[src/rtl/imem_loader.sv]
// Boot-time loader: byte stream -> little-endian 32-bit words -> instruction memory writes.
// Optional trailing XOR checksum is built when IMEM_LOADER_CSUM_EN is defined.
module imem_loader #(
    parameter logic [63:0] ADDR_BASE = 64'd0,
    parameter int unsigned MAX_WORDS = 256
) (
    input  logic        clk,
    input  logic        reset,
    input  logic        byte_valid,
    input  logic [7:0]  byte_data,
    output logic        byte_ready,
    input  logic        restart,
    output logic        imem_we,
    output logic [63:0] imem_addr,
    output logic [31:0] imem_wdata,
    output logic        core_hold,
    output logic        load_done,
    output logic        load_err
);

    localparam int unsigned COUNT_W = 16;
    localparam int unsigned LANE_W  = 2;

    typedef enum logic [2:0] {
        S_HDR_LO,
        S_HDR_HI,
        S_DATA,
        S_CSUM,
        S_DONE,
        S_ERROR
    } state_t;

    state_t               state;
    logic [LANE_W-1:0]    lane;
    logic [COUNT_W-1:0]   index;
    logic [COUNT_W-1:0]   word_count;
    logic [7:0]           cnt_lo;
    logic [23:0]          word_buf;
`ifdef IMEM_LOADER_CSUM_EN
    logic [7:0]           csum;
`endif

    logic                 xfer;
    logic [COUNT_W-1:0]   hdr_count;
    logic                 hdr_too_big;
    logic                 last_word;
    logic [63:0]          word_addr;

    // Ready is gated by reset directly so no byte is taken while reset is held.
    assign byte_ready  = !reset && (state == S_HDR_LO || state == S_HDR_HI ||
                                    state == S_DATA   || state == S_CSUM);
    assign xfer        = byte_valid && byte_ready;
    assign hdr_count   = {byte_data, cnt_lo};
    assign hdr_too_big = 32'(hdr_count) > MAX_WORDS;
    assign last_word   = (index == word_count - COUNT_W'(1));
    assign word_addr   = ADDR_BASE + {46'd0, index, 2'b00};

    always_ff @(posedge clk) begin
        if (reset) begin
            state      <= S_HDR_LO;
            lane       <= '0;
            index      <= '0;
            word_count <= '0;
            cnt_lo     <= '0;
            word_buf   <= '0;
`ifdef IMEM_LOADER_CSUM_EN
            csum       <= '0;
`endif
            imem_we    <= 1'b0;
            imem_addr  <= '0;
            imem_wdata <= '0;
            core_hold  <= 1'b1;
            load_done  <= 1'b0;
            load_err   <= 1'b0;
        end else begin
            imem_we <= 1'b0;
            case (state)
                S_HDR_LO: begin
                    if (xfer) begin
                        cnt_lo <= byte_data;
                        state  <= S_HDR_HI;
                    end
                end

                S_HDR_HI: begin
                    if (xfer) begin
                        word_count <= hdr_count;
                        lane       <= '0;
                        index      <= '0;
`ifdef IMEM_LOADER_CSUM_EN
                        csum       <= '0;
`endif
                        if (hdr_too_big) begin
                            state    <= S_ERROR;
                            load_err <= 1'b1;
                        end else if (hdr_count == '0) begin
`ifdef IMEM_LOADER_CSUM_EN
                            state     <= S_CSUM;
`else
                            state     <= S_DONE;
                            load_done <= 1'b1;
                            core_hold <= 1'b0;
`endif
                        end else begin
                            state <= S_DATA;
                        end
                    end
                end

                S_DATA: begin
                    if (xfer) begin
`ifdef IMEM_LOADER_CSUM_EN
                        csum <= csum ^ byte_data;
`endif
                        lane <= lane + LANE_W'(1);
                        case (lane)
                            2'd0: word_buf[7:0]   <= byte_data;
                            2'd1: word_buf[15:8]  <= byte_data;
                            2'd2: word_buf[23:16] <= byte_data;
                            default: begin
                                imem_we    <= 1'b1;
                                imem_addr  <= word_addr;
                                imem_wdata <= {byte_data, word_buf};
                                index      <= index + COUNT_W'(1);
                                if (last_word) begin
`ifdef IMEM_LOADER_CSUM_EN
                                    state     <= S_CSUM;
`else
                                    state     <= S_DONE;
                                    load_done <= 1'b1;
                                    core_hold <= 1'b0;
`endif
                                end
                            end
                        endcase
                    end
                end

`ifdef IMEM_LOADER_CSUM_EN
                S_CSUM: begin
                    if (xfer) begin
                        if (byte_data == csum) begin
                            state     <= S_DONE;
                            load_done <= 1'b1;
                            core_hold <= 1'b0;
                        end else begin
                            state    <= S_ERROR;
                            load_err <= 1'b1;
                        end
                    end
                end
`endif

                S_DONE, S_ERROR: begin
                    if (restart) begin
                        state     <= S_HDR_LO;
                        lane      <= '0;
                        index     <= '0;
`ifdef IMEM_LOADER_CSUM_EN
                        csum      <= '0;
`endif
                        core_hold <= 1'b1;
                        load_done <= 1'b0;
                        load_err  <= 1'b0;
                    end
                end

                default: begin
                    state     <= S_HDR_LO;
                    core_hold <= 1'b1;
                    load_done <= 1'b0;
                    load_err  <= 1'b0;
                end
            endcase
        end
    end

endmodule

[config.mk]
export PLATFORM = asap7
export DESIGN_NAME = imem_loader
export DESIGN_NICKNAME = d
export VERILOG_FILES = /design/src/rtl/imem_loader.sv
export SDC_FILE = /design/constraint.sdc
export NUM_CORES = 1
export LEC_CHECK = 0
export ABC_AREA = 1
export BUFFER_PORTS_ARGS = -buffer_cell BUFx2_ASAP7_75t_R
export CAP_MARGIN = 20
export CORE_MARGIN = 1.5
export CORE_UTILIZATION = 45
export CORNER = BC
export CTS_BUF_LIST = BUFx16f_ASAP7_75t_R
export DETAILED_ROUTE_END_ITERATION = 16
export PLACE_DENSITY = 0.67
export SETUP_SLACK_MARGIN = 20.0
export SYNTH_ARGS = -nofsm -noshare
export SYNTH_HDL_FRONTEND = slang
export SYNTH_SLANG_ARGS = --single-unit
[constraint.sdc]
# times in ps, capacitances in fF
create_clock -name clk -period 393 [get_ports clk]
set_input_delay 19.65 -clock clk [delete_from_list [all_inputs] [get_ports clk]]
set_output_delay 19.65 -clock clk [all_outputs]
set_load 1 [all_outputs]
==> results of run 1 <==
-- through the flow --
stage / util [%] / cells / cell area (sq um) / hold slack [ps] / power (mW)
2_1_floorplan: - / 811 / 94.5 / 24.5 / 1.06
3_5_place_dp: 48.2 / 905 / 96.8 / 36.3 / 1.09
4_1_cts: 51.7 / 942 / 104 / 1.43 / 1.74
3_3_place_gp: 48.2 / 905 / 96.8 / 36.2 / 1.09
6_report: 51.7 / 942 / 104 / 4.03 / 1.73
5_1_grt: 51.7 / 942 / 104 / 4.48 / 1.78
-- sequential cells by signal, summed over array words and instances (netlist names) --
signal,cells
load_err,1
imem_addr,16
cnt_lo,8
imem_wdata,32
word_count,16
load_done,1
index,16
lane,2
state,3
imem_we,1
core_hold,1
word_buf,24
-- cell families (layout without fill, tap and decap cells) --
kind of cell / count (synthesis) / in the layout / share of synthesized area (%)
AOI/OAI and AO/OA: 196 / 196 / 22.7
xor gates and xnor gates: 27 / 27 / 4.72
buffers and inverters: 221 / 248 / 13.2
DFF: 121 / 121 / 38.2
other: 1 / 48 / 0.0473
and+or+nand+nor: 198 / 198 / 21.2
-- where the power goes --
part / total (mW) / internal [mW] / leakage, nW / switching [mW]
sequential: 0.543 / 0.518 / 19.9 / 0.0251
clock: 0.653 / 0.427 / 6.29 / 0.226
combinational: 0.537 / 0.239 / 45.3 / 0.298
total: 1.73 / 1.18 / 71.5 / 0.549
-- worst paths after layout --
path	startpoint	end	slack, ps
setup / recovery	word_count[1]	state[1]	130
hold / removal	reset	load_done	4
setup reg to reg	word_count[1]	state[1]	130
hold reg to reg	imem_wdata[4]	imem_wdata[4]	36
-- worst max-delay path: stages, from the launching register on --
cell,delay [ps]
DFFHQNx1,49
NAND2x2,26
NOR2x2,24
NAND2x2,20
INVx4,11
NAND2x2,13
NAND2x2,8
XOR2x2,25
NOR2x1,10
NAND3x1,11
OAI21x1,19
NAND2x1,12
OA21x2,17
-- cell usage in the layout (no fill, tap or decap), drive strengths merged --
| master | synthesis | routed |
|---|---|---|
| OAI21 | 13 | 13 |
| AO32 | 1 | 1 |
| XNOR2 | 3 | 3 |
| OA21 | 91 | 91 |
| NAND3 | 12 | 12 |
| OR3 | 1 | 1 |
| NAND2 | 105 | 105 |
| OR2 | 1 | 1 |
| OA211 | 51 | 51 |
| NOR3 | 4 | 4 |
| OR4 | 1 | 1 |
| BUF | 78 | 94 |
| AND4 | 4 | 4 |
| INV | 143 | 154 |
| OR5 | 1 | 1 |
| AO21 | 19 | 19 |
| XOR2 | 24 | 24 |
| AOI21 | 21 | 21 |
| AND2 | 13 | 13 |
| DFFHQN | 121 | 121 |
| AND3 | 22 | 22 |
| TIELO | 1 | 48 |
| NOR2 | 34 | 34 |
-- area by class of cell --
cell class / count / share of cell area, %
clock inverters: 11 / 0.674
repair buffers: 76 / 5.45
clock buffers: 18 / 5.56
multi-input cells: 421 / 43.3
well taps: 104 / 2.92
inverters: 143 / 6.13
flip-flops and latches: 121 / 34.0
tie cells: 48 / 2.02
-- metal layers --
| layer | global-route usage, % | part of all wire [%] | up-vias |
|---|---|---|---|
| M1 | - | - | 2458 |
| M4 | 2.25 | 5.8 | 85 |
| M3 | 13.4 | 48 | 260 |
| M5 | 2.09 | 3.4 | 0 |
| M6 | 0 | 0 | 0 |
| M2 | 16.3 | 43 | 3188 |
| M7 | 0 | 0 | - |
==> flow_metrics.py, run 1 <==
metrics = {
    "sta": {
        "setup_viol": 0,
        "finalCritPeriodShare_pct": 67.0,
        "max_slew_margin_pct": 26.4,
        "layout_setup_ws_ps": 130,
        "hold_viol": 0,
        "tightestPinTransition_ps": 235,
        "fmax_mhz": 3800,
        "final.setup.tns_ps": 0,
        "fin_skew_ps": 9.71,
        "rsz0062_at_grt": "no",
        "period_minus_slack_ps": 263,
        "slew_violations": 0,
    },
    "setup_path": {
        "start_kind": "flip-flop",
        "reg2regPathDepth": 12,
        "path_max_fanout": 6,
        "worstPathArrival_ps": 295,
        "end_kind": "flip-flop",
        "required_ps": 424,
        "crit_type": "flip-flop to flip-flop",
    },
    "yosys": {
        "synth_top_cells_by_count": "138 x INVx1, 121 x DFFHQNx1, 96 x NAND2x1",
        "synth.area.top_cells": "DFFHQNx1 38%, OA21x2 10%, NAND2x1 9.1%",
        "synthFlopType": "DFFHQNx1",
        "ys_seq_area_share_pct": 38.2,
        "ys_ff_latch": 121,
        "syn_area_sq_um": 92.4,
        "async_flop_share_pct": 0,
        "yosysMostFrequentCell": "INVx1",
        "yosys.area.top_type": "DFFHQNx1",
        "syn_inst": 764,
        "avgSynthCellArea_sq_um": 0.121,
        "yosysWarnings": 1,
        "ys_types": 33,
        "synth_top_area_share_pct": 38.2,
    },
    "detailed_routing": {
        "m2Wirelength_microns": 737,
        "vias": 5991,
        "antenna_left": 0,
        "drc_errors": 0,
        "wire_per_inst_microns": 1.82,
        "first_pass_iters": 4,
        "drt_wl_total_mm": 1.72,
        "post_drt_via_cell_ratio": 6.36,
        "dr.first_iter.drc_count": 140,
        "dr_wl_m4_microns": 99,
        "m3_length_microns": 819,
    },
    "clock_network": {
        "cts.sinks": 121,
        "numCtsBuffers": 17,
        "cts_resized": 0,
        "postCtsSetupBuffers": 0,
        "tritoncts": "built",
        "clockBufferDepth": 2,
        "worstSkewPairLatency_ps": 49,
        "ctsHtreeMaxLevel": 4,
        "cts.hold.buffers_added": 8,
        "cts_root_buf": "BUFx16f",
        "clk_pin_slew_worst_paths_ps": 8,
    },
    "grt": {
        "grt_pass1_wl_mm": 2.73,
        "gr-usage-all-layers_pct": 6.97,
        "gr-total-overflow": 0,
        "grt_pass1_vias": 5479,
        "grt_max_degree": 94,
    },
    "floorplan": {
        "die_height_microns": 17.3,
        "die_area_sq_um": 300,
        "start_util_pct": 46.0,
        "fp.coreArea_sq_um": 201,
        "rows": 52,
        "ioPinCount": 113,
        "die_w_microns": 17.3,
    },
    "cells_and_area": {
        "area_growth_pct": 12.4,
        "nets": 840,
        "regArea_sq_um": 35.3,
        "fillers": 1080,
        "multi_input_area_sq_um": 45.0,
        "n_antenna_cell": 0,
        "drive_above_1_share_pct": 36.5,
    },
    "placed_design": {
        "place_ws_ps": 132,
        "gp_congestion": 0.548,
        "port_buffers": 64,
        "dp_hpwl_mm": 1.25,
    },
    "run_status": {
        "status": "finished, final reports clean",
    },
    "power": {
        "leakage_nw": 71.5,
        "power.density_nw_per_um2": 16700,
        "vdd_ir_drop_max_uv": 6600,
    },
    "worst_hold_path": {
        "hp-class": "primary input to flip-flop",
        "holdPathStages": 2,
    },
    "run": {
        "cap_violations": 0,
    },
}
Power figures use the tool's default switching activity.
==> run 2, diff against run 1 <==
- clock period: 393 -> 270 ps (I/O delays scaled with it)
==> run 2 against run 1 <==
Effect of this change: power rose by 52%; global-route usage up 0.26 points; critical endpoint unchanged; flip-flop and latch count unchanged; final cell count rose by 3.1%; die area unchanged; design area increased by 3.1%; register-to-register slack got worse by 100 ps; worst setup slack lost 100 ps; utilization up 1.6 points; fmax grew 8.6%.
==> flow_metrics.py, run 2 (synthesized netlist as in run 1, its figures left out) <==
metrics = {
    "sta": {
        "fmax_mhz": 4130,
        "slew_violations": 0,
        "setup_viol": 0,
        "max_slew_margin_pct": 37.5,
        "period_minus_slack_ps": 242,
        "tightestPinTransition_ps": 200,
        "fin_skew_ps": 6.27,
        "finalCritPeriodShare_pct": 89.7,
        "final.setup.tns_ps": 0,
        "hold_viol": 0,
        "rsz0062_at_grt": "no",
    },
    "cells_and_area": {
        "drive_above_1_share_pct": 39.4,
        "top_regs": "imem_wdata x32, word_buf x24",
        "final_common_cell": "INVx1",
        "n_antenna_cell": 0,
        "nets": 867,
        "fillers": 1086,
        "mostFrequentLayoutCells": "138 x INVx1, 116 x DFFHQNx1, 95 x NAND2x1",
        "largest_register_ffs": 32,
        "design_area_sq_um": 107,
        "regMostFlops": "imem_wdata",
        "area_growth_pct": 15.9,
    },
    "clock_network": {
        "numCtsBuffers": 17,
        "clk_pin_slew_worst_paths_ps": 9,
        "tritoncts": "built",
        "worstSkewPairLatency_ps": 48,
        "ctsHtreeMaxLevel": 4,
        "cts.sinks": 121,
        "clockBufferDepth": 2,
        "cts_root_buf": "BUFx16f",
    },
    "grt": {
        "grt_max_degree": 91,
        "gr-total-overflow": 0,
        "grt_pass1_vias": 5753,
        "gr-usage-all-layers_pct": 7.23,
        "grt_pass1_wl_mm": 2.83,
    },
    "power": {
        "power_frac_clock_pct": 39.1,
        "seq_power_share_pct": 30.0,
        "leakage_nw": 74.9,
        "combPwrFrac_pct": 30.9,
        "p_switching_uw": 844,
        "vdd_ir_drop_max_uv": 9020,
        "p_sw_share_pct": 32.0,
        "total_power_mw": 2.64,
        "power.density_nw_per_um2": 24600,
        "p_int_mw": 1.79,
    },
    "setup_path": {
        "end_kind": "flip-flop",
        "slowest_delay_ps": 49,
        "path_max_fanout": 5,
        "crit_chain": "NAND2x2, BUFx3, XOR2x2, XOR2x2, NOR2x1, NAND3x1, NOR2x1, NAND3x1, OAI21x1, NAND2x1, OA21x2",
        "worstPathArrival_ps": 278,
        "crit_buf_inv": 1,
        "crit_path_top_delay_cell": "DFFHQNx2",
        "start_kind": "flip-flop",
        "crit_type": "flip-flop to flip-flop",
        "cp_top_family": "simple AND/OR/NAND/NOR gates",
        "required_ps": 306,
    },
    "detailed_routing": {
        "drt_wl_total_mm": 1.77,
        "first_pass_iters": 4,
        "drc_errors": 0,
        "antenna_left": 0,
        "post_drt_via_cell_ratio": 6.35,
        "wire_per_inst_microns": 1.83,
        "dr.first_iter.drc_count": 109,
        "vias": 6165,
    },
    "worst_hold_path": {
        "hp-class": "primary input to flip-flop",
    },
    "run_status": {
        "status": "finished, final reports clean",
    },
    "floorplan": {
        "die_area_sq_um": 300,
        "rows": 52,
        "die_w_microns": 17.3,
        "start_util_pct": 46.0,
        "ioPinCount": 113,
        "die_height_microns": 17.3,
        "fp.coreArea_sq_um": 201,
    },
    "placed_design": {
        "gp_congestion": 0.569,
        "dpl-instance-area_sq_um": 97.7,
        "dp_hpwl_mm": 1.29,
        "port_buffers": 64,
    },
    "run": {
        "cap_violations": 0,
    },
}
-- run 2: cell count changes in the layout (fill, tap and decap cells not counted), sizes merged --
cell and delta:
BUF +28, CKINVDC +1
-- run 2: final cells by class --
class | instances | area (sq um) | area share [%]
Sequential cell | 121 | 35.4 | 33.0
Tie cell | 48 | 2.10 | 1.96
Tap cell | 104 | 3.03 | 2.83
Timing Repair Buffer | 103 | 7.89 | 7.36
Inverter | 143 | 6.37 | 5.95
Clock inverter | 12 | 1.25 | 1.17
Clock buffer | 19 | 6.09 | 5.69
Multi-Input combinational cell | 421 | 45.0 | 42.0
-- run 2: final timing paths --
kind,from,end,slack [ps],cells past startpoint
setup / recovery,word_count[0],state[1],28,11
setup reg to reg,word_count[0],state[1],28,11
hold / removal,byte_data[3],word_count[11],5,3
hold reg to reg,imem_wdata[0],imem_wdata[0],36,1
-- run 2: power by group through the flow --
stage | registers (mW) | clock network, mW | logic (mW)
floorplan | 0.804 | 0 | 0.737
global placement | 0.807 | 0 | 0.797
detailed placement | 0.807 | 0 | 0.797
CTS | 0.790 | 1.04 | 0.804
global route | 0.791 | 1.06 | 0.854
finish | 0.790 | 1.03 | 0.815
-- run 2: routing by layer --
layer	GRT usage (%)	wire length [microns]	share of wire, %	vias to the layer above
M1	-	-	-	2511
M2	16.1	734	41	3307
M3	14.1	860	48	259
M4	2.87	114	6.4	88
M5	2.27	64	3.6	0
M6	0	0	0	0
M7	0	0	0	-
-- run 2: tightest hold or removal path, cell delays in order --
cell and delay (ps):
BUFx2 10, BUFx2 14, OA211x2 22
-- run 2: stage by stage --
stage | worst slack (ps) | cells | util (%) | hold slack [ps]
floorplan | 22.0 | 811 | - | 18.3
global placement | 21.9 | 915 | 48.6 | 33.1
detailed placement | 17.6 | 915 | 48.6 | 33.6
CTS | 22.4 | 963 | 52.9 | 0.541
global route | 19.9 | 971 | 53.3 | 2.50
finish | 27.7 | 971 | 53.3 | 4.62
-- run 2: repair_timing --
| action | CTS | global route |
|---|---|---|
| endpoints found under the setup margin | 0 | 5 |
| setup buffers | 0 | 8 |
| hold buffers | 17 | 0 |
| endpoints found under the hold margin | 30 | 0 |
| resized for setup | 0 | 6 |
==> run 3, diff against run 2 <==
- SLEW_MARGIN: unset -> 10
- clock period: 270 -> 280 ps (I/O delays scaled with it)
==> run 3 against run 2 <==
Effect of this change: critical endpoint unchanged; power decreased by 4.4%; hold slack worse by 2.5 ps; wire length fell by 2.3%; flip-flop and latch count unchanged; global-route usage shrank 0.16 points; first-iteration DRC count rose by 31%; highest routed layer unchanged.
==> flow_metrics.py, run 3 (synthesized netlist as in run 1, its figures left out) <==
metrics = {
    "sta": {
        "fmax_mhz": 4010,
        "slew_violations": 0,
        "finalCritPeriodShare_pct": 89.0,
        "rsz0062_at_grt": "no",
        "hold_slack_ps": 2.15,
        "final.setup.tns_ps": 0,
        "setup_viol": 0,
        "period_minus_slack_ps": 249,
        "fin_skew_ps": 4.42,
        "max_slew_margin_pct": 28.4,
        "hold_viol": 0,
        "tightestPinTransition_ps": 229,
    },
    "setup_path": {
        "end_kind": "flip-flop",
        "path_max_fanout": 6,
        "required_ps": 313,
        "crit_top_cell": "NAND2x2",
        "crit_path_top_delay_cell": "DFFHQNx2",
        "start_kind": "flip-flop",
        "worstPathArrival_ps": 283,
        "crit_chain": "NAND2x2, NOR2x2, NAND2x2, INVx4, NAND2x2, NAND2x2, XOR2x2, NOR2x1, NAND3x1, OAI21x1, NAND2x1, OA21x2",
        "slowest_delay_ps": 50,
        "crit_type": "flip-flop to flip-flop",
    },
    "cells_and_area": {
        "layout.cells.non_filler": 959,
        "mostFrequentLayoutCells": "140 x INVx1, 119 x DFFHQNx1, 95 x NAND2x1",
        "design_area_sq_um": 106,
        "regMostFlops": "imem_wdata",
        "fillers": 1073,
        "nets": 857,
        "top_regs": "imem_wdata x32, word_buf x24",
        "final_common_cell": "INVx1",
        "largest_register_ffs": 32,
        "drive_above_1_share_pct": 38.0,
        "n_antenna_cell": 0,
        "multi_input_area_sq_um": 45.0,
        "area_growth_pct": 14.4,
        "regArea_sq_um": 35.3,
    },
    "grt": {
        "gr-usage-all-layers_pct": 7.07,
        "grt_pass1_vias": 5677,
        "grt_max_degree": 94,
        "gr-total-overflow": 0,
        "grt_pass1_wl_mm": 2.77,
    },
    "floorplan": {
        "die_w_microns": 17.3,
        "die_height_microns": 17.3,
        "rows": 52,
        "ioPinCount": 113,
        "fp.coreArea_sq_um": 201,
        "start_util_pct": 46.0,
        "die_area_sq_um": 300,
    },
    "placed_design": {
        "gp_congestion": 0.545,
        "placed_cells": 910,
        "dp_hpwl_mm": 1.28,
        "dpl-instance-area_sq_um": 97.2,
        "port_buffers": 64,
    },
    "clock_network": {
        "numCtsBuffers": 17,
        "cts_root_buf": "BUFx16f",
        "worstSkewPairLatency_ps": 46,
        "cts.sinks": 121,
        "clockBufferDepth": 2,
        "ctsHtreeMaxLevel": 4,
        "clk_pin_slew_worst_paths_ps": 8,
        "tritoncts": "built",
    },
    "detailed_routing": {
        "m3_length_microns": 831,
        "dr_wl_m4_microns": 103,
        "first_pass_iters": 3,
        "wire_per_inst_microns": 1.81,
        "m2Wirelength_microns": 735,
        "vias": 5980,
        "dr.first_iter.drc_count": 143,
        "top_layer_used": "M5",
        "post_drt_via_cell_ratio": 6.24,
        "drt_wl_total_mm": 1.73,
        "antenna_left": 0,
        "drc_errors": 0,
    },
    "power": {
        "power.density_nw_per_um2": 23800,
        "vdd_ir_drop_max_uv": 8050,
        "leakage_nw": 73.4,
    },
    "worst_hold_path": {
        "hp-class": "primary input to flip-flop",
    },
    "run": {
        "cap_violations": 0,
    },
    "run_status": {
        "status": "finished, final reports clean",
    },
}
run 3: timing repair:
| action | in CTS | in global routing |
|---|---|---|
| setup endpoints to repair | 0 | 5 |
| setup buffers | 0 | 6 |
| resized for setup | 0 | 3 |
| hold buffers | 14 | 0 |
| hold endpoints to repair | 25 | 0 |
run 3: layout make-up:
cell class	instances	area share, %
tie cells	48	1.98
clock buffers	20	6.06
inverters	143	6.02
clock inverters	9	0.524
multi-input cells	421	42.5
well taps	104	2.87
repair buffers	93	6.62
flip-flops and latches	121	33.4
run 3: path summary, 6_finish.rpt:
check / startpoint / endpoint / slack, ps / cells past startpoint
setup / recovery: word_count[3] / state[1] / 31 / 12
hold / removal: reset / state[0] / 2 / 3
setup reg to reg: word_count[3] / state[1] / 31 / 12
hold reg to reg: imem_wdata[4] / imem_wdata[4] / 36 / 1
run 3: critical path, delay by kind of cell (launching register included):
family,cells,cell delay [ps]
compound gates,2,35
xor+xnor,1,25
buf+inv,1,10
flops,1,50
simple gates,8,113
run 3: per-layer routing:
layer / up-vias / track usage [%]
M5: 0 / 2.21
M2: 3158 / 15.7
M4: 86 / 2.52
M6: 0 / 0
M1: 2490 / -
M3: 246 / 14.0
M7: - / 0
run 3: stage by stage:
| stage | setup slack [ps] | util [%] | total power, mW |
|---|---|---|---|
| 4_1_cts | 20.4 | 52.4 | 2.52 |
| 2_1_floorplan | 32.0 | - | 1.49 |
| 3_5_place_dp | 19.7 | 48.4 | 1.54 |
| 6_report | 30.8 | 52.7 | 2.52 |
| 5_1_grt | 20.1 | 52.7 | 2.58 |
| 3_3_place_gp | 22.2 | 48.4 | 1.54 |
run 3: where the power goes:
group          leakage, nW  internal [mW]  switching [mW]
Sequential            20.0          0.728          0.0362
Combinational         46.5          0.350           0.425
Clock                 6.85          0.659           0.321
